The PDK used here is ASAP7 with modified .lib files: the timing, capacitance and power values were changed, while the .lef, .gds and wire RC files are unchanged. All results below are for the modified .lib, and differ from what the original PDK gives.

--- src/rtl/quadrature_step_decoder.sv ---
// Quadrature A/B decoder: 2-FF synchronizers, prime/track FSM, step/dir strobes,
// wrapping position counter and sticky illegal-transition flag. Build option QDEC_FILTER_EN.
module quadrature_step_decoder #(
    parameter int unsigned WIDTH = 16,
    parameter int unsigned FILT  = 3
) (
    input  logic             clock,
    input  logic             reset,
    input  logic             a,
    input  logic             b,
    input  logic             clear,
    output logic             step,
    output logic             dir,
    output logic [WIDTH-1:0] position,
    output logic             error
);

    typedef enum logic [0:0] {StPrime, StTrack} state_e;

    if (FILT < 2) begin : g_filt_chk
        $error("FILT must be >= 2");
    end

    state_e             state_q, state_d;
    logic [1:0]         meta_q, sync_q;
    logic [1:0]         prev_q, prev_d;
    logic [1:0]         prime_cnt_q, prime_cnt_d;
    logic               step_q, step_d;
    logic               dir_q, dir_d;
    logic [WIDTH-1:0]   pos_q, pos_d;
    logic               err_q, err_d;
    logic [1:0]         cur;

    always_ff @(posedge clock or posedge reset) begin
        if (reset) begin
            meta_q <= 2'b00;
            sync_q <= 2'b00;
        end else begin
            meta_q <= {a, b};
            sync_q <= meta_q;
        end
    end

`ifdef QDEC_FILTER_EN
    localparam int unsigned CntW = $clog2(FILT);

    logic [1:0]           filt_q, filt_d;
    logic [1:0][CntW-1:0] run_q, run_d;

    // A phase's filtered level flips on the FILT-th consecutive differing sample;
    // filt_d is used combinationally so the filter adds only FILT-1 clocks.
    always_comb begin
        filt_d = filt_q;
        run_d  = run_q;
        for (int i = 0; i < 2; i++) begin
            if (sync_q[i] == filt_q[i]) begin
                run_d[i] = '0;
            end else if (run_q[i] == CntW'(FILT - 1)) begin
                filt_d[i] = sync_q[i];
                run_d[i]  = '0;
            end else begin
                run_d[i] = run_q[i] + 1'b1;
            end
        end
        if (state_q == StPrime) begin
            filt_d = sync_q;
            run_d  = '0;
        end
    end

    always_ff @(posedge clock or posedge reset) begin
        if (reset) begin
            filt_q <= 2'b00;
            run_q  <= '0;
        end else begin
            filt_q <= filt_d;
            run_q  <= run_d;
        end
    end

    assign cur = filt_d;
`else
    assign cur = sync_q;
`endif

    // PRIME lingers until the synchronizer holds post-reset pin levels, so a
    // static non-zero input is absorbed rather than decoded.
    always_comb begin
        state_d     = state_q;
        prev_d      = prev_q;
        prime_cnt_d = prime_cnt_q;
        step_d      = 1'b0;
        dir_d       = dir_q;
        pos_d       = pos_q;
        err_d       = err_q;
        if (clear) begin
            state_d     = StPrime;
            prime_cnt_d = 2'd0;
            pos_d       = '0;
            err_d       = 1'b0;
        end else begin
            unique case (state_q)
                StPrime: begin
                    prev_d = cur;
                    if (prime_cnt_q == 2'd2) begin
                        state_d     = StTrack;
                        prime_cnt_d = 2'd0;
                    end else begin
                        prime_cnt_d = prime_cnt_q + 2'd1;
                    end
                end
                StTrack: begin
                    prev_d = cur;
                    case ({prev_q, cur})
                        4'b0001, 4'b0111, 4'b1110, 4'b1000: begin
                            step_d = 1'b1;
                            dir_d  = 1'b0;
                            pos_d  = pos_q + 1'b1;
                        end
                        4'b0100, 4'b1101, 4'b1011, 4'b0010: begin
                            step_d = 1'b1;
                            dir_d  = 1'b1;
                            pos_d  = pos_q - 1'b1;
                        end
                        4'b0011, 4'b1100, 4'b0110, 4'b1001: begin
                            err_d = 1'b1;
                        end
                        default: ;
                    endcase
                end
                default: state_d = StPrime;
            endcase
        end
    end

    always_ff @(posedge clock or posedge reset) begin
        if (reset) begin
            state_q     <= StPrime;
            prev_q      <= 2'b00;
            prime_cnt_q <= 2'd0;
            step_q      <= 1'b0;
            dir_q       <= 1'b0;
            pos_q       <= '0;
            err_q       <= 1'b0;
        end else begin
            state_q     <= state_d;
            prev_q      <= prev_d;
            prime_cnt_q <= prime_cnt_d;
            step_q      <= step_d;
            dir_q       <= dir_d;
            pos_q       <= pos_d;
            err_q       <= err_d;
        end
    end

    assign step     = step_q;
    assign dir      = dir_q;
    assign position = pos_q;
    assign error    = err_q;

endmodule
--- config.mk ---
export PLATFORM = asap7
export DESIGN_NAME = quadrature_step_decoder
export DESIGN_NICKNAME = d
export VERILOG_FILES = /design/src/rtl/quadrature_step_decoder.sv
export SDC_FILE = /design/constraint.sdc
export NUM_CORES = 1
export LEC_CHECK = 0
export ABC_AREA = 1
export BUFFER_PORTS_ARGS = -buffer_cell BUFx4_ASAP7_75t_R
export CORE_ASPECT_RATIO = 2
export CORE_MARGIN = 0.5
export CORE_UTILIZATION = 53
export CORNER = TC
export CTS_BUF_LIST = BUFx16f_ASAP7_75t_R
export DETAILED_ROUTE_END_ITERATION = 7
export MAX_ROUTING_LAYER = M5
export PLACE_DENSITY_LB_ADDON = 0.25
export SLEW_MARGIN = 20
export SYNTH_ARGS = -nofsm -noshare
export SYNTH_HDL_FRONTEND = slang
export SYNTH_SLANG_ARGS = --single-unit
export TC_NLDM_LIB_FILES = /design/modified/asap7sc7p5t_AO_RVT_TT_nldm_211120.lib /design/modified/asap7sc7p5t_INVBUF_RVT_TT_nldm_220122.lib /design/modified/asap7sc7p5t_OA_RVT_TT_nldm_211120.lib /design/modified/asap7sc7p5t_SIMPLE_RVT_TT_nldm_211120.lib /design/modified/asap7sc7p5t_SEQ_RVT_TT_nldm_220123.lib
--- constraint.sdc ---
# times in ps, capacitances in fF
create_clock -name clock -period 350 [get_ports clock]
set_clock_uncertainty 15 [all_clocks]
set_input_delay 35 -clock clock [delete_from_list [all_inputs] [get_ports clock]]
set_output_delay 35 -clock clock [all_outputs]
set_load 10 [all_outputs]
--- asap7_excerpts/config.mk ---
# Some lines of asap7/config.mk
# A value set with ?= is a default, which the design's own settings replace.
export DONT_USE_CELLS          = *x1p*_ASAP7* *xp*_ASAP7*
export DONT_USE_CELLS          += SDF* ICG*
export MIN_ROUTING_LAYER       ?= M2
export MIN_CLK_ROUTING_LAYER   ?= M4
export MAX_ROUTING_LAYER       ?= M7
--- asap7_excerpts/tech.lef ---
# Some lines of asap7/lef/asap7_tech_1x_201209.lef
LAYER M1
  TYPE ROUTING ;
  DIRECTION VERTICAL ;
  PITCH 0.036 ;
  WIDTH 0.018 ;
END M1
LAYER M2
  TYPE ROUTING ;
  DIRECTION HORIZONTAL ;
  WIDTH 0.018 ;
  PITCH 0.045 0.036 ;
END M2
LAYER M3
  TYPE ROUTING ;
  DIRECTION VERTICAL ;
  PITCH 0.036 ;
  WIDTH 0.018 ;
END M3
LAYER M4
  TYPE ROUTING ;
  DIRECTION HORIZONTAL ;
  PITCH 0.048 ;
  WIDTH 0.024 ;
END M4
LAYER M5
  TYPE ROUTING ;
  DIRECTION VERTICAL ;
  PITCH 0.048 ;
  WIDTH 0.024 ;
END M5
LAYER M6
  TYPE ROUTING ;
  DIRECTION HORIZONTAL ;
  PITCH 0.064 ;
  WIDTH 0.032 ;
END M6
LAYER M7
  TYPE ROUTING ;
  DIRECTION VERTICAL ;
  PITCH 0.064 ;
  WIDTH 0.032 ;
  TYPE ROUTING ;
  DIRECTION VERTICAL ;
END M7
# Some lines of asap7/lef/asap7sc7p5t_28_R_1x_220121a.lef
SITE asap7sc7p5t
  CLASS CORE ;
  SIZE 0.054 BY 0.270 ;
END asap7sc7p5t
--- asap7_excerpts/setRC.tcl ---
# Some lines of asap7/setRC.tcl
# kohm/um and fF/um, for estimates until the routed wires are extracted.
set_layer_rc -layer M2 -resistance 4.62311E-02 -capacitance 1.84542E-01
set_layer_rc -layer M3 -resistance 3.63251E-02 -capacitance 1.53955E-01
set_layer_rc -layer M4 -resistance 2.03083E-02 -capacitance 1.89434E-01
set_layer_rc -layer M5 -resistance 1.93005E-02 -capacitance 1.71593E-01
set_layer_rc -layer M6 -resistance 1.18619E-02 -capacitance 1.76146E-01
set_layer_rc -layer M7 -resistance 1.25311E-02 -capacitance 1.47030E-01
set_wire_rc -signal -resistance 3.23151E-02 -capacitance 1.73323E-01
set_wire_rc -clock -resistance 5.13971E-02 -capacitance 1.44549E-01
--- asap7_excerpts/modified/cells.lib ---
/* modified .lib: these are not the original PDK's values */
/* An excerpt, not the whole library; the values are the modified ones that the flow read. Cells:
   for some kinds of gate, the type with the most total area after synthesis (run 1). It also covers
   part of the worst setup path after synthesis (run 1). Delay tables are given for some arcs of
   that path, cut to the rows and columns near its slews and loads. Of an arc's conditions, only
   those that set its delay on the path are kept. Further tables are examples, with their first few
   index points only. Units and nominal conditions, the same in each file, are given once. Other
   cells, attributes and tables are omitted. */
/* /design/modified/asap7sc7p5t_AO_RVT_TT_nldm_211120.lib (modified) */
library (asap7sc7p5t_AO_RVT_TT_nldm_211120) {
  delay_model : table_lookup;
  capacitive_load_unit (1,ff);
  leakage_power_unit : "1pW";
  time_unit : "1ps";
  voltage_unit : "1V";
  nom_voltage : 0.7;
  lu_table_template (delay_template_7x7_x1) {
    variable_1 : input_net_transition;
    variable_2 : total_output_net_capacitance;
  }
  cell (AOI21x1_ASAP7_75t_R) {
    area : 0.11664;
    leakage_power () {
      value : 168.855;
    }
    pin (Y) {
      direction : output;
      function : "(!A1 * !B) + (!A2 * !B)";
    }
    pin (A1) {
      direction : input;
      capacitance : 1.21265;
    }
    pin (A2) {
      direction : input;
      capacitance : 1.04999;
    }
    pin (B) {
      direction : input;
      capacitance : 1.23646;
    }
  }
  cell (AOI22x1_ASAP7_75t_R) {
    area : 0.1458;
    pin (Y) {
      direction : output;
      function : "(!A1 * !B1) + (!A1 * !B2) + (!A2 * !B1) + (!A2 * !B2)";
      timing () {
        related_pin : "A1";
        timing_sense : negative_unate;
        timing_type : combinational;
        when : "(A2 * !B1 * B2)";
        cell_rise (delay_template_7x7_x1) {
          index_1 ("10, 20, 40");
          index_2 ("2.88, 5.76, 11.52");
          values ( \
            "18.0136, 27.1968, 45.45", \
            "20.7633, 29.8433, 48.0495", \
            "26.1892, 35.4465, 53.647" \
          );
        }
      }
    }
    pin (A1) {
      direction : input;
      capacitance : 1.16766;
    }
    pin (A2) {
      direction : input;
      capacitance : 1.31396;
    }
    pin (B1) {
      direction : input;
      capacitance : 1.06543;
    }
    pin (B2) {
      direction : input;
      capacitance : 1.22227;
    }
  }
}
/* /design/modified/asap7sc7p5t_INVBUF_RVT_TT_nldm_220122.lib (modified) */
library (asap7sc7p5t_INVBUF_RVT_TT_nldm_211120) {
  lu_table_template (delay_template_7x7_x1) {
    variable_1 : input_net_transition;
    variable_2 : total_output_net_capacitance;
  }
  cell (BUFx6f_ASAP7_75t_R) {
    area : 0.1458;
    leakage_power () {
      value : 609.815;
    }
    pin (Y) {
      direction : output;
      function : "A";
      timing () {
        related_pin : "A";
        timing_sense : positive_unate;
        timing_type : combinational;
        cell_rise (delay_template_7x7_x1) {
          index_1 ("40, 80, 160");
          index_2 ("5.76, 11.52, 23.04");
          values ( \
            "32.6288, 37.7738, 47.3489", \
            "40.9249, 46.1594, 55.7468", \
            "51.9622, 57.4632, 67.0825" \
          );
        }
      }
    }
    pin (A) {
      direction : input;
      capacitance : 1.17881;
    }
  }
  cell (INVx1_ASAP7_75t_R) {
    area : 0.04374;
    leakage_power () {
      value : 76.2266;
    }
    pin (Y) {
      direction : output;
      function : "!A";
      timing () {
        related_pin : "A";
        timing_sense : negative_unate;
        timing_type : combinational;
        cell_rise (delay_template_7x7_x1) {
          index_1 ("20, 40, 80");
          index_2 ("1.44, 2.88, 5.76");
          values ( \
            "19.3911, 26.879, 41.221", \
            "26.2872, 35.8598, 50.7516", \
            "35.7166, 49.2007, 68.9859" \
          );
        }
      }
    }
    pin (A) {
      direction : input;
      capacitance : 0.675722;
    }
  }
}
/* /design/modified/asap7sc7p5t_OA_RVT_TT_nldm_211120.lib (modified) */
library (asap7sc7p5t_OA_RVT_TT_nldm_211120) {
  lu_table_template (delay_template_7x7_x1) {
    variable_1 : input_net_transition;
    variable_2 : total_output_net_capacitance;
  }
  power_lut_template (power_template_7x7_x1) {
    variable_1 : input_transition_time;
    variable_2 : total_output_net_capacitance;
  }
  cell (OAI21x1_ASAP7_75t_R) {
    area : 0.11664;
    leakage_power () {
      value : 277.368;
    }
    pin (Y) {
      direction : output;
      function : "(!A1 * !A2) + (!B)";
      internal_power () {
        related_pin : "B";
        when : "(!A1 * A2)";
        rise_power (power_template_7x7_x1) {
          index_1 ("5, 10");
          index_2 ("0.72, 1.44");
          values ( \
            "0.479423, 0.484572", \
            "0.465458, 0.474784" \
          );
        }
      }
    }
    pin (A1) {
      direction : input;
      capacitance : 1.02341;
    }
    pin (A2) {
      direction : input;
      capacitance : 0.876297;
    }
    pin (B) {
      direction : input;
      capacitance : 1.15063;
    }
  }
  cell (OAI22x1_ASAP7_75t_R) {
    area : 0.1458;
    pin (Y) {
      direction : output;
      function : "(!A1 * !A2) + (!B1 * !B2)";
      timing () {
        related_pin : "A2";
        timing_sense : negative_unate;
        timing_type : combinational;
        when : "(!A1 * B1 * !B2)";
        cell_rise (delay_template_7x7_x1) {
          index_1 ("10, 20, 40");
          index_2 ("0.72, 1.44");
          values ( \
            "8.75317, 11.0228", \
            "11.013, 13.3774", \
            "14.1301, 17.3421" \
          );
        }
      }
    }
    pin (A1) {
      direction : input;
      capacitance : 0.984648;
    }
    pin (A2) {
      direction : input;
      capacitance : 1.11154;
    }
    pin (B1) {
      direction : input;
      capacitance : 0.900448;
    }
    pin (B2) {
      direction : input;
      capacitance : 1.03205;
    }
  }
}
/* /design/modified/asap7sc7p5t_SIMPLE_RVT_TT_nldm_211120.lib (modified) */
library (asap7sc7p5t_SIMPLE_RVT_TT_nldm_211120) {
  lu_table_template (delay_template_7x7_x1) {
    variable_1 : input_net_transition;
    variable_2 : total_output_net_capacitance;
  }
  power_lut_template (power_template_7x7_x1) {
    variable_1 : input_transition_time;
    variable_2 : total_output_net_capacitance;
  }
  cell (AND2x2_ASAP7_75t_R) {
    area : 0.08748;
    leakage_power () {
      value : 353.495;
    }
    pin (Y) {
      direction : output;
      function : "(A * B)";
      timing () {
        related_pin : "A";
        timing_sense : positive_unate;
        timing_type : combinational;
        cell_rise (delay_template_7x7_x1) {
          index_1 ("5, 10, 20");
          index_2 ("1.44, 2.88, 5.76");
          values ( \
            "25.3119, 29.9793, 38.0887", \
            "26.8897, 31.5431, 39.6836", \
            "29.8968, 34.5422, 42.662" \
          );
        }
      }
    }
    pin (A) {
      direction : input;
      capacitance : 0.405994;
    }
    pin (B) {
      direction : input;
      capacitance : 0.44211;
    }
  }
  cell (FAx1_ASAP7_75t_R) {
    area : 0.20412;
    leakage_power () {
      value : 307.674;
    }
    pin (CON) {
      direction : output;
      function : "(!A * !B) + (!A * !CI) + (!B * !CI)";
      timing () {
        related_pin : "CI";
        timing_sense : negative_unate;
        timing_type : combinational;
        when : "(A * !B)";
        cell_fall (delay_template_7x7_x1) {
          index_1 ("10, 20, 40, 80");
          index_2 ("0.72, 1.44, 2.88");
          values ( \
            "14.0451, 17.8603, 25.333", \
            "16.8079, 20.6472, 28.2042", \
            "21.753, 26.4142, 33.9658", \
            "28.4147, 34.4861, 44.5477" \
          );
        }
      }
    }
    pin (SN) {
      direction : output;
      function : "(A * B * !CI) + (A * !B * CI) + (!A * B * CI) + (!A * !B * !CI)";
    }
    pin (A) {
      direction : input;
      capacitance : 1.6808;
    }
    pin (B) {
      direction : input;
      capacitance : 1.83697;
    }
    pin (CI) {
      direction : input;
      capacitance : 1.3749;
    }
  }
  cell (NAND2x1_ASAP7_75t_R) {
    area : 0.08748;
    leakage_power () {
      value : 192.507;
    }
    pin (Y) {
      direction : output;
      function : "(!A) + (!B)";
      timing () {
        related_pin : "A";
        timing_sense : negative_unate;
        timing_type : combinational;
        cell_rise (delay_template_7x7_x1) {
          index_1 ("5, 10, 20");
          index_2 ("1.44, 2.88, 5.76, 11.52");
          values ( \
            "10.006, 14.3421, 22.9384, 40.0343", \
            "11.3655, 15.6871, 24.2897, 41.4115", \
            "14.0659, 18.4411, 27.0432, 44.1628" \
          );
        }
      }
      internal_power () {
        related_pin : "B";
        rise_power (power_template_7x7_x1) {
          index_1 ("5, 10, 20");
          index_2 ("0.72, 1.44");
          values ( \
            "0.180322, 0.187495", \
            "0.173228, 0.178848", \
            "0.166211, 0.170487" \
          );
        }
      }
    }
    pin (A) {
      direction : input;
      capacitance : 0.980281;
    }
    pin (B) {
      direction : input;
      capacitance : 0.980428;
    }
  }
  cell (NOR2x1_ASAP7_75t_R) {
    area : 0.08748;
    leakage_power () {
      value : 86.9866;
    }
    pin (Y) {
      direction : output;
      function : "(!A * !B)";
    }
    pin (A) {
      direction : input;
      capacitance : 0.961306;
    }
    pin (B) {
      direction : input;
      capacitance : 0.976493;
    }
  }
  cell (NOR2x2_ASAP7_75t_R) {
    area : 0.1458;
    pin (Y) {
      direction : output;
      function : "(!A * !B)";
      timing () {
        related_pin : "B";
        timing_sense : negative_unate;
        timing_type : combinational;
        cell_rise (delay_template_7x7_x1) {
          index_1 ("20, 40, 80");
          index_2 ("1.44, 2.88");
          values ( \
            "16.4052, 21.1332", \
            "20.886, 27.0543", \
            "26.547, 35.0214" \
          );
        }
      }
    }
    pin (A) {
      direction : input;
      capacitance : 1.85356;
    }
    pin (B) {
      direction : input;
      capacitance : 1.9688;
    }
  }
  cell (OR2x2_ASAP7_75t_R) {
    area : 0.08748;
    leakage_power () {
      value : 220.773;
    }
    pin (Y) {
      direction : output;
      function : "(A) + (B)";
      timing () {
        related_pin : "A";
        timing_sense : positive_unate;
        timing_type : combinational;
        cell_rise (delay_template_7x7_x1) {
          index_1 ("5, 10, 20");
          index_2 ("1.44, 2.88");
          values ( \
            "17.3818, 20.5512", \
            "19.0391, 22.2236", \
            "22.2026, 25.3459" \
          );
        }
      }
    }
    pin (A) {
      direction : input;
      capacitance : 0.405374;
    }
    pin (B) {
      direction : input;
      capacitance : 0.416611;
    }
  }
  cell (TIEHIx1_ASAP7_75t_R) {
    area : 0.04374;
    leakage_power () {
      value : 1.30648;
    }
    pin (H) {
      direction : output;
      function : "1";
    }
  }
  cell (XOR2x2_ASAP7_75t_R) {
    area : 0.16038;
    leakage_power () {
      value : 291.94;
    }
    pin (Y) {
      direction : output;
      function : "(A * !B) + (!A * B)";
      timing () {
        related_pin : "A";
        timing_sense : positive_unate;
        timing_type : combinational;
        when : "!B";
        cell_rise (delay_template_7x7_x1) {
          index_1 ("5, 10, 20");
          index_2 ("1.44, 2.88, 5.76");
          values ( \
            "27.5488, 32.221, 40.2283", \
            "28.9915, 33.6604, 41.6676", \
            "31.6665, 36.3137, 44.2929" \
          );
        }
      }
    }
    pin (A) {
      direction : input;
      capacitance : 0.920837;
    }
    pin (B) {
      direction : input;
      capacitance : 0.972031;
    }
  }
}
/* /design/modified/asap7sc7p5t_SEQ_RVT_TT_nldm_220123.lib (modified) */
library (asap7sc7p5t_SEQ_RVT_TT_nldm_220123) {
  lu_table_template (delay_template_7x7) {
    variable_1 : input_net_transition;
    variable_2 : total_output_net_capacitance;
  }
  power_lut_template (passive_power_template_7x1) {
    variable_1 : input_transition_time;
  }
  cell (DFFASRHQNx1_ASAP7_75t_R) {
    area : 0.37908;
    leakage_power () {
      value : 438.604;
    }
    pin (QN) {
      direction : output;
      function : "IQN";
      timing () {
        related_pin : "CLK";
        timing_sense : non_unate;
        timing_type : rising_edge;
        cell_fall (delay_template_7x7) {
          index_1 ("5, 10");
          index_2 ("1.44, 2.88, 5.76, 11.52");
          values ( \
            "68.0156, 78.6428, 94.355, 119.644", \
            "70.0337, 80.6661, 96.3782, 121.673" \
          );
        }
      }
    }
    pin (CLK) {
      direction : input;
      capacitance : 0.351803;
      internal_power () {
        when : "(!D * !RESETN * !SETN * !QN)";
        rise_power (passive_power_template_7x1) {
          index_1 ("5, 10, 20");
          values ( \
            "0.347118, 0.34334, 0.336996" \
          );
        }
      }
    }
    pin (D) {
      direction : input;
      capacitance : 0.426876;
    }
    pin (RESETN) {
      direction : input;
      capacitance : 0.56224;
    }
    pin (SETN) {
      direction : input;
      capacitance : 0.820382;
    }
    ff (IQN,IQNN) {
      clear : "!SETN";
      clocked_on : "CLK";
      next_state : "!D";
      preset : "!RESETN";
    }
  }
}
The following results are with the modified .lib, not the original.
# The excerpt's cells in the synthesized netlist (run 1)
# synth_cell_usage
lib_cell	n	total_area_um2
DFFASRHQNx1	28	10.614
OAI21x1	47	5.482
NAND2x1	43	3.762
INVx1	45	1.968
NOR2x1	21	1.837
AOI21x1	9	1.050
OAI22x1	6	0.875
BUFx6f	4	0.583
NOR2x2	3	0.437
XOR2x2	2	0.321
AOI22x1	2	0.292
OR2x2	3	0.262
FAx1	1	0.204
AND2x2	2	0.175
TIEHIx1	1	0.044
types not in the excerpt (16)	80	10.731
all cells	297	38.637

# Cell delays on the worst setup path before layout (run 1)
# No wires, ideal clock.
# synth_path_start
path_kind	flip-flop to flip-flop
launch_clock_arrival_ps	0.0
# synth_arcs
lib_cell	arc	edge_in_out	input_slew_ps	fanout	output_load_fF	arc_delay_ps
DFFASRHQNx1	CLK -> QN	rise -> fall	0.0	4	5.68	91.9
INVx3	A -> Y	fall -> rise	65.4	4	3.75	29.5
NAND2x1	B -> Y	rise -> fall	34.0	2	2.98	16.4
AOI22x1	A1 -> Y	fall -> rise	20.2	5	5.77	29.9
BUFx6f	A -> Y	rise -> rise	48.7	10	10.90	39.0
FAx1	CI -> CON	rise -> fall	25.4	1	0.68	17.9
INVx1	A -> Y	fall -> rise	41.6	2	1.86	29.5
NAND3x1	B -> Y	rise -> fall	34.2	3	3.02	16.2
NOR2x2	B -> Y	fall -> rise	22.3	2	2.18	19.4
NAND2x1	B -> Y	rise -> fall	23.3	2	2.16	12.1
NAND2x1	A -> Y	fall -> rise	14.8	4	3.45	18.7
NOR2x1	B -> Y	rise -> fall	28.1	1	1.11	19.9
OAI22x1	A2 -> Y	fall -> rise	25.1	1	0.43	10.8
# synth_path_end
arrival_ps	351.3
required_time_ps	301.6
setup_slack_ps	-49.7

The following results are with the modified .lib, not the original.
==> results_dict.tcl, run 1 <==
set metrics [dict create \
    post-place-ws_ps -17.66 \
    wl_m3_um 576 \
    ioPinCount 24 \
    die_x_um 7.037 \
    vias 2945 \
    die_h_um 13.07 \
    port_buffers 23 \
    finalCritPeriodShare 1.006 \
    start_util 0.5426 \
    arrival_ps 360 \
    syn_avg_cell_area_um2 0.1301 \
    slowest_delay_ps 89 \
    ys_ff_latch 28 \
    path_common_cell "NAND2x2" \
    overflow 0 \
    finalSetupTns_ps -2.225 \
    hold_viol_final 0 \
    drt_wl_total_um 895 \
    m4WireLength_um 45 \
    clock_latency_ps 46 \
    crit_chain "BUFx3 > NAND2x2 > AOI22x1 > FAx1 > INVx1 > NAND3x1 > NOR2x2 > NAND2x2 > NAND2x2 > AO21x1 > OAI22x1" \
    grt_start_max_net_pins 29 \
    ys_warn_count 1 \
    setup_viol 2 \
    cp_slowest_cell "DFFASRHQNx1" \
    crit_fanout 4 \
    synth_xor_area_frac 0.01283 \
    cp-start-kind "register" \
    synthToLayoutAreaGrowth_pct 30.08 \
    utilization 0.7058 \
    synthCells 297 \
    routed_via_density 6.022 \
    dpl.hpwl_um 693.5 \
    dieArea_um2 92.00 \
    finalCriticalPeriod_ps 352.0 \
    synth_area_um2 38.64 \
    p_leak_nw 67.06 \
    synth-adder-area-share 0.005283 \
    ir_drop_v 0.002366 \
    layout-drive-gt1-share 0.3342 \
    cts_buffer_depth 2 \
    grt_use_total 0.1623 \
    cts_tree "built" \
    grt_pass1_vias 2806 \
    fin_cells 489 \
    cts-root-buf "BUFx16f" \
    firstDrtPassIters 4 \
    rows 44 \
    final_nets 408 \
    route.detailed.drc 0 \
    layout_common_cells "OAI21x1 (47), BUFx3 (47), INVx1 (45)" \
    outcome "complete, but fails checks" \
    cap_violations 0 \
    max-slew-margin-rel 0.6968 \
    synth_comb_area_leader "compound AO/OA/AOI/OAI gates" \
    finalWorstSetupSlack_ps -2.013 \
    critPathRequiredTime_ps 358 \
    m2_length_um 240 \
    fin_area_um2 50.26 \
    ant_nets 0 \
    power.density_mw_per_mm2 6614 \
    antennaDiodeCount 0 \
    max_slew.worst_pin.slew_ps 97.01 \
    critPathKind "register to register" \
    dpl_cell_area_um2 47.11 \
    seq_area_frac_synth 0.2747 \
    cts.sinks 28 \
    rsz0062_at_grt "true" \
    htree_num_levels 1 \
    drt_iter0_drc 49 \
    post_drt_wl_per_cell_um 1.830 \
    final_max_slew_viol_count 0 \
    synth-simple-area-share 0.2879 \
    p_total_mw 0.3324 \
    routabilityCongestion 0.5507 \
    synth_compound_area_frac 0.3140 \
    dp_cells 466 \
    cts_buffers 3 \
    max_freq_ghz 2.841 \
    coreArea_um2 71.21 \
    grt_pass1_wl_um 1360 \
    violations "negative setup slack" \
    hold_slack_ps 5.278 \
    cp-end-kind "register" \
    worstHoldPathType "input pin to register" \
    clkSlewWorstSetupHoldPaths_ps 14 \
    ys_types 31 \
]
-- routing by layer --
metal / share of wire / up-vias / GRT usage
M7: 0 / - / -
M4: 0.050 / 25 / 0.01785
M3: 0.64 / 138 / 0.3319
M2: 0.27 / 1634 / 0.1963
M1: - / 1148 / -
M5: 0.037 / 0 / 0.04331
M6: 0 / 0 / -
-- cell families after synthesis --
family / after synthesis
AO/OA/AOI/OAI: 95
XOR/XNOR: 3
adder cells (fa/ha/maj): 1
buffers and inverters: 65
flip-flops: 28
other: 1
AND/OR/NAND/NOR: 104
-- worst max-delay path, delay by kind of cell, from the launching register on --
family	cells	cell delay, ps
compound gates	3	45
fa+ha+maj	1	24
simple gates	5	89
flops	1	89
buf+inv	2	64
-- layout make-up --
cell class / count / area [um2]
Tap cell: 88 / 2.566
Multi-Input combinational cell: 206 / 24.57
Sequential cell: 28 / 10.61
Inverter: 56 / 2.668
Timing Repair Buffer: 79 / 7.596
Fill cell: 375 / 20.95
Clock inverter: 1 / 0.05832
Tie cell: 28 / 1.225
Clock buffer: 3 / 0.9623
-- final timing paths --
path                       startpoint           end  slack, ps  depth (start not counted)
max in group asynchronous       reset  position[10]        273                          3
min in group asynchronous       reset           dir         20                          3
setup reg to reg               cur[1]   position[6]         -2                         11
setup / recovery               cur[1]   position[6]         -2                         11
hold / removal                      b     meta_q[0]          5                          2
hold reg to reg             meta_q[1]        cur[1]         43                          1
-- flip-flops by register name, indices dropped and copies added, names as in the netlist --
name         count
state_q          1
dir              1
position        16
prime_cnt_q      2
error            1
cur              2
meta_q           2
step             1
prev_q           2
-- cell usage after synthesis --
master / n / area [um2]
BUFx4f: 1 / 0.1166
BUFx12f: 2 / 0.5249
OAI22x1: 6 / 0.8748
AOI211x1: 4 / 0.6998
NAND2x1: 43 / 3.762
AO22x1: 1 / 0.1312
FAx1: 1 / 0.2041
OA31x2: 9 / 1.968
XOR2x2: 2 / 0.3208
AND3x1: 2 / 0.1750
AO21x1: 11 / 0.9623
OR2x2: 3 / 0.2624
DFFASRHQNx1: 28 / 10.61
OR3x1: 2 / 0.1750
AO32x1: 4 / 0.4666
AOI21x1: 9 / 1.050
NOR2x2: 3 / 0.4374
NOR2x1: 21 / 1.837
BUFx2: 2 / 0.1458
AND2x2: 2 / 0.1750
BUFx6f: 4 / 0.5832
OA21x2: 2 / 0.2041
INVx3: 3 / 0.2187
INVx2: 8 / 0.4666
NAND2x2: 13 / 1.895
NAND3x1: 15 / 2.406
AOI22x1: 2 / 0.2916
TIEHIx1: 1 / 0.04374
OAI21x1: 47 / 5.482
INVx1: 45 / 1.968
XOR2x1: 1 / 0.1750
-- repair_timing --
item / in CTS / in global routing
hold buffers: 2 / 0
endpoints found under the setup margin: 15 / 14
pin swaps: 8 / 10
gates resized for setup: 4 / 4
gates cloned: 1 / 2
hold endpoints to repair: 2 / 0
setup buffers: 8 / 7
-- where the power goes --
group	switching (mW)	internal, mW
Clock	0.0304	0.0567
Combinational	0.0933	0.0556
Sequential	0.00563	0.0906
Total	0.129	0.203
(Power assumes the default switching activity.)
==> run 2, diff against run 1 <==
--- a/config.mk
+++ b/config.mk
@@ -5,7 +5,6 @@
 export SDC_FILE = /design/constraint.sdc
 export NUM_CORES = 1
 export LEC_CHECK = 0
-export ABC_AREA = 1
 export BUFFER_PORTS_ARGS = -buffer_cell BUFx4_ASAP7_75t_R
 export CORE_ASPECT_RATIO = 2
 export CORE_MARGIN = 0.5
The following results are with the modified .lib, not the original.
==> run 2 against run 1 <==
Net effect: the flow still finishes with violations (negative setup slack); total power decreased by 11%; sequential cell count unchanged; count of clock-buffer cells in the layout unchanged; utilization increased by 2.2 points; synthesized area decreased by 22%; global-route usage decreased by 2.3 points; combinational power decreased by 25%; synthesized cell count decreased by 27%.
==> results_dict.tcl, run 2 <==
set metrics [dict create \
    outcome "complete, but fails checks" \
    violations "negative setup slack" \
    hold_viol_final 0 \
    critPathKind "register to register" \
    m3_usage 0.2713 \
    start_util 0.5442 \
    max_slew.worst_pin.slew_ps 123.9 \
    finalCriticalPeriod_ps 410.2 \
    syn_avg_cell_area_um2 0.1391 \
    pwr-share-seq 0.326 \
    coreArea_um2 55.72 \
    critPathRequiredTime_ps 358 \
    dpl.hpwl_um 468.3 \
    switching_share 0.3272 \
    synth-adder-area-share 0.006731 \
    clock_latency_ps 45 \
    route.detailed.drc 0 \
    layout_common_cells "BUFx3 (45), DFFASRHQNx1 (28), TIEHIx1 (28)" \
    ff2ff_setup_slack_ps -60 \
    cts_buffer_depth 2 \
    top_usage_layer "M3" \
    crit_fanout 4 \
    cts.sinks 28 \
    grt_start_max_net_pins 29 \
    clkPwrFrac 0.293 \
    p_leak_nw 63.07 \
    rsz0062_at_grt "true" \
    largest_register_ffs 16 \
    setup_viol 12 \
    firstDrtPassIters 2 \
    fin_cells 387 \
    crit_chain "XNOR2x2 > NAND2x2 > INVx6 > FAx1 > BUFx3 > AND4x1 > AO22x2 > XNOR2x1 > OR3x1 > AND3x2" \
    routed_via_density 5.891 \
    drt_wl_total_um 605 \
    finalWorstSetupSlack_ps -60.21 \
    hold_path_depth 2 \
    cts-root-buf "BUFx16f" \
    synth_top_area_share 0.3500 \
    fin_area_um2 40.56 \
    ys_ff_latch 28 \
    cp-end-kind "register" \
    cp-start-kind "register" \
    dpl_cell_area_um2 37.95 \
    switchingPower_mw 0.09661 \
    rows 39 \
    final_max_slew_viol_count 0 \
    arrival_ps 418 \
    finalCritPeriodShare 1.172 \
    p_int_mw 0.1986 \
    grt_pass1_wl_um 1003 \
    utilization 0.7279 \
    use_m4 0.01503 \
    synth_area_um2 30.33 \
    dp_cells 369 \
    clkSlewWorstSetupHoldPaths_ps 14 \
    hold_slack_ps 5.910 \
    cp_slowest_cell "DFFASRHQNx1" \
    netlist_top_cells_area "DFFASRHQNx1 (35%), XNOR2x1 (5.2%), XNOR2x2 (4.2%)" \
    r2r_cells 10 \
    synth_common_cells "DFFASRHQNx1 (28), INVx1 (27), OR3x1 (13)" \
    synth_comb_area_leader "simple AND/OR/NAND/NOR gates" \
    port_buffers 23 \
    layout-drive-gt1-share 0.4337 \
    grt_use_total 0.1389 \
    die_x_um 6.348 \
    routabilityCongestion 0.5339 \
    async_reset_ff_frac 1.000 \
    synth_compound_area_frac 0.1832 \
    pwr-share-comb 0.381 \
    vias 2280 \
    htree_num_levels 1 \
    max-slew-margin-rel 0.6129 \
    ys_warn_count 1 \
    ys_types 46 \
    slowest_delay_ps 73 \
    use_m2 0.1899 \
    synthCells 218 \
    worstHoldPathType "input pin to register" \
    synth-simple-area-share 0.2486 \
    post_drt_wl_per_cell_um 1.563 \
    synth_xor_area_frac 0.1154 \
    dieArea_um2 74.25 \
    layout_commonest_cell "BUFx3" \
    grt_pass1_vias 2182 \
    yosys_most_used_dff "DFFASRHQNx1" \
    overflow 0 \
    seq_area_frac_synth 0.3500 \
    cap_violations 0 \
    cts_buffers 3 \
    cts_tree "built" \
    synthToLayoutAreaGrowth_pct 33.75 \
    antennaDiodeCount 0 \
    yosys.cell_count.top_type "DFFASRHQNx1" \
    ioPinCount 24 \
    final_nets 316 \
    ir_drop_v 0.006017 \
    ant_nets 0 \
    max_freq_ghz 2.438 \
    drt_iter0_drc 47 \
    power.density_mw_per_mm2 7279 \
    p_total_mw 0.2953 \
    die_h_um 11.70 \
    yosys.area.top_type "DFFASRHQNx1" \
]
-- run 2: cell count changes after synthesis, moves of 8 or more --
cell | previous run | this run
AND2x2 | 2 | 11
AND3x1 | 2 | 12
AND4x1 | 0 | 9
INVx1 | 45 | 27
NAND2x1 | 43 | 4
NAND2x2 | 13 | 1
NAND3x1 | 15 | 0
NOR2x1 | 21 | 4
OA31x2 | 9 | 1
OAI21x1 | 47 | 2
OR3x1 | 2 | 13
XNOR2x1 | 0 | 9
XNOR2x2 | 0 | 8
-- run 2: cell type report --
class | count | area, um2
inverters | 29 | 1.385
well taps | 78 | 2.274
multi-input cells | 146 | 17.03
tie cells | 28 | 1.225
repair buffers | 74 | 7.013
fillers | 309 | 15.16
flip-flops and latches | 28 | 10.61
clock buffers | 3 | 0.9623
clock inverters | 1 | 0.05832
-- run 2: critical path: cells and delay by family (launching register included) --
| kind | cells | cell delay (ps) |
|---|---|---|
| buffers and inverters | 2 | 45 |
| and+or+nand+nor | 4 | 112 |
| adders and majority gates | 1 | 30 |
| DFF | 1 | 73 |
| AOI/OAI and AO/OA | 1 | 26 |
| xor gates and xnor gates | 2 | 86 |
-- run 2: what timing repair did --
item / 4_1_cts / 5_1_grt
cloned: 1 / 0
pin swaps: 16 / 12
setup endpoints to repair: 11 / 15
setup buffers: 6 / 10
hold buffers: 2 / 0
gates resized for setup: 2 / 4
hold endpoints to repair: 2 / 0
-- run 2: worst paths after layout --
kind / endpoint / from
max in group asynchronous: position[8] / reset
min: meta_q[1] / a
max reg2reg: position[10] / prev_q[1]
max: position[10] / prev_q[1]
min in group asynchronous: position[4] / reset
min reg2reg: cur[1] / meta_q[1]
-- run 2: logic make-up (layout without fill, tap and decap cells) --
kind of cell / after synthesis / in the layout
DFF: 28 / 28
AOI/OAI and AO/OA: 46 / 46
adders and majority gates: 1 / 1
xor gates and xnor gates: 21 / 21
buffers and inverters: 44 / 107
other: 1 / 28
and+or+nand+nor: 77 / 78
-- run 2: through the flow --
| step | TNS (ps) | setup slack (ps) |
|---|---|---|
| global placement | -191.6 | -56.25 |
| CTS | -302.9 | -54.79 |
| finish | -358.6 | -60.21 |
| global route | -456.1 | -69.14 |
| floorplan | -634.9 | -124.0 |
| detailed placement | -248.0 | -65.31 |
-- run 2: routing by layer --
metal  up-vias  routed length [um]
M7           -                   0
M5           0                  19
M2        1286                 183
M6           0                   0
M3          79                 382
M1         891                   -
M4          24                  20
-- run 2: power groups by stage --
stage	Combinational (mW)	Sequential [mW]	Clock [mW]
final	0.112	0.0963	0.0866
after global routing	0.117	0.0967	0.0895
after CTS	0.109	0.0961	0.0872
after detailed placement	0.106	0.0977	0
after global placement	0.105	0.0976	0
after floorplan	0.0839	0.0977	0
==> run 3, diff against run 2 <==
--- a/config.mk
+++ b/config.mk
@@ -13,7 +13,7 @@
 export CTS_BUF_LIST = BUFx16f_ASAP7_75t_R
 export DETAILED_ROUTE_END_ITERATION = 7
 export MAX_ROUTING_LAYER = M5
-export PLACE_DENSITY_LB_ADDON = 0.25
+export PLACE_DENSITY = 0.86
 export SLEW_MARGIN = 20
 export SYNTH_ARGS = -nofsm -noshare
 export SYNTH_HDL_FRONTEND = slang
The following results are with the modified .lib, not the original.
==> run 3 against run 2 <==
Net effect: the flow still finishes with violations (negative setup slack); die area unchanged; critical path depth stayed put; largest power group unchanged; hold slack improved by 0.95 ps; largest cell class unchanged; combinational power is essentially flat; cell count decreased by 2.3%; non-clock buffer count fell by 8; sequential share of layout area grew 0.48 points; register-to-register slack better by 3 ps; worst setup slack better by 3.5 ps; via count is 2.2% higher; utilization fell by 1.3 points; global-route usage is 0.43 points lower.
==> results_dict.tcl, run 3 (synthesis results as in run 2) <==
set metrics [dict create \
    outcome "complete, but fails checks" \
    violations "negative setup slack" \
    route.detailed.drc 0 \
    die_h_um 11.70 \
    layout_common_cells "BUFx3 (37), DFFASRHQNx1 (28), TIEHIx1 (28)" \
    critPathKind "register to register" \
    htree_num_levels 1 \
    worstHoldPathType "input pin to register" \
    finalCritPeriodShare 1.162 \
    grt_start_max_net_pins 29 \
    synthToLayoutAreaGrowth_pct 31.35 \
    cp-end-kind "register" \
    fin_cells 378 \
    overflow 0 \
    ant_nets 0 \
    dpl_cell_area_um2 37.43 \
    grt_pass1_vias 2216 \
    cts_buffer_depth 2 \
    grt_pass1_wl_um 980 \
    drt_iter0_drc 75 \
    utilization 0.7148 \
    setup_viol 12 \
    max_slew.worst_pin.slew_ps 121.1 \
    port_buffers 23 \
    max_freq_ghz 2.459 \
    drt_wl_total_um 600 \
    clock_latency_ps 45 \
    hold_slack_ps 6.855 \
    cp-start-kind "register" \
    finalSetupTns_ps -267.8 \
    cap_violations 0 \
    largest_register_ffs 16 \
    routabilityCongestion 0.5433 \
    power.density_mw_per_mm2 7325 \
    grt_use_total 0.1346 \
    p_total_mw 0.2918 \
    cts_buffers 3 \
    max-slew-margin-rel 0.6214 \
    rows 39 \
    post_drt_wl_per_cell_um 1.587 \
    arrival_ps 416 \
    finalCriticalPeriod_ps 406.7 \
    layout_commonest_cell "BUFx3" \
    post-place-ws_ps -58.51 \
    routed_via_density 6.167 \
    coreArea_um2 55.72 \
    fin_area_um2 39.83 \
    p_leak_nw 60.71 \
    critPathRequiredTime_ps 359 \
    ioPinCount 24 \
    antennaDiodeCount 0 \
    fill_cells 282 \
    dpl.hpwl_um 434.8 \
    finalWorstSetupSlack_ps -56.71 \
    cts-root-buf "BUFx16f" \
    die_x_um 6.348 \
    crit_fanout 4 \
    cts.sinks 28 \
    cts_tree "built" \
    ir_drop_v 0.004568 \
    vias 2331 \
    dieArea_um2 74.25 \
    hold_viol_final 0 \
    layout-drive-gt1-share 0.4267 \
    rsz0062_at_grt "true" \
    clkSlewWorstSetupHoldPaths_ps 13 \
    final_max_slew_viol_count 0 \
    firstDrtPassIters 3 \
    dp_cells 363 \
    start_util 0.5442 \
    final_nets 307 \
]
run 3: repair_timing:
action                                  CTS  global route
hold buffers                              2             0
endpoints found under the hold margin     2             0
setup buffers                             3             7
gates resized for setup                   1             5
endpoints found under the setup margin   11            13
pin swaps                                10            12
run 3: worst max-delay path, stage by stage (launching register included):
cell and delay (ps):
DFFASRHQNx1 74, XOR2x2 58, NAND2x2 12, INVx6 12, FAx1 24, OR5x1 45, OR5x1 40, AO22x2 27
XNOR2x1 30, OAI21x1 11, AND3x2 35
run 3: per-layer routing:
layer  GRT usage  routed length, um
M3        0.2672                370
M7             -                  0
M5       0.03525                 19
M6             -                  0
M2        0.1734                181
M4       0.01503                 28
run 3: final cells by class:
| class | instances | area, um2 | share of cell area |
|---|---|---|---|
| timing repair buffer | 66 | 6.313 | 0.1585 |
| tap | 78 | 2.274 | 0.05710 |
| clock buffer | 3 | 0.9623 | 0.02416 |
| tie | 28 | 1.225 | 0.03075 |
| inverter | 29 | 1.400 | 0.03514 |
| multi-input combinational | 145 | 16.99 | 0.4264 |
| clock inverter | 1 | 0.05832 | 0.001464 |
| sequential | 28 | 10.61 | 0.2665 |
run 3: path summary, 6_finish.rpt:
| check | end | slack, ps | startpoint | cells after the start |
|---|---|---|---|---|
| hold / removal | meta_q[1] | 7 | a | 2 |
| setup / recovery | position[10] | -57 | cur[1] | 10 |
| min in group asynchronous | prime_cnt_q[1] | 10 | reset | 2 |
| max in group asynchronous | position[4] | 281 | reset | 2 |
| setup reg to reg | position[10] | -57 | cur[1] | 10 |
| hold reg to reg | cur[0] | 42 | meta_q[0] | 1 |
run 3: power breakdown:
part	switching, mW	internal, mW
registers	0.00540	0.0906
logic	0.0599	0.0492
clock network	0.0299	0.0567
total	0.0953	0.196
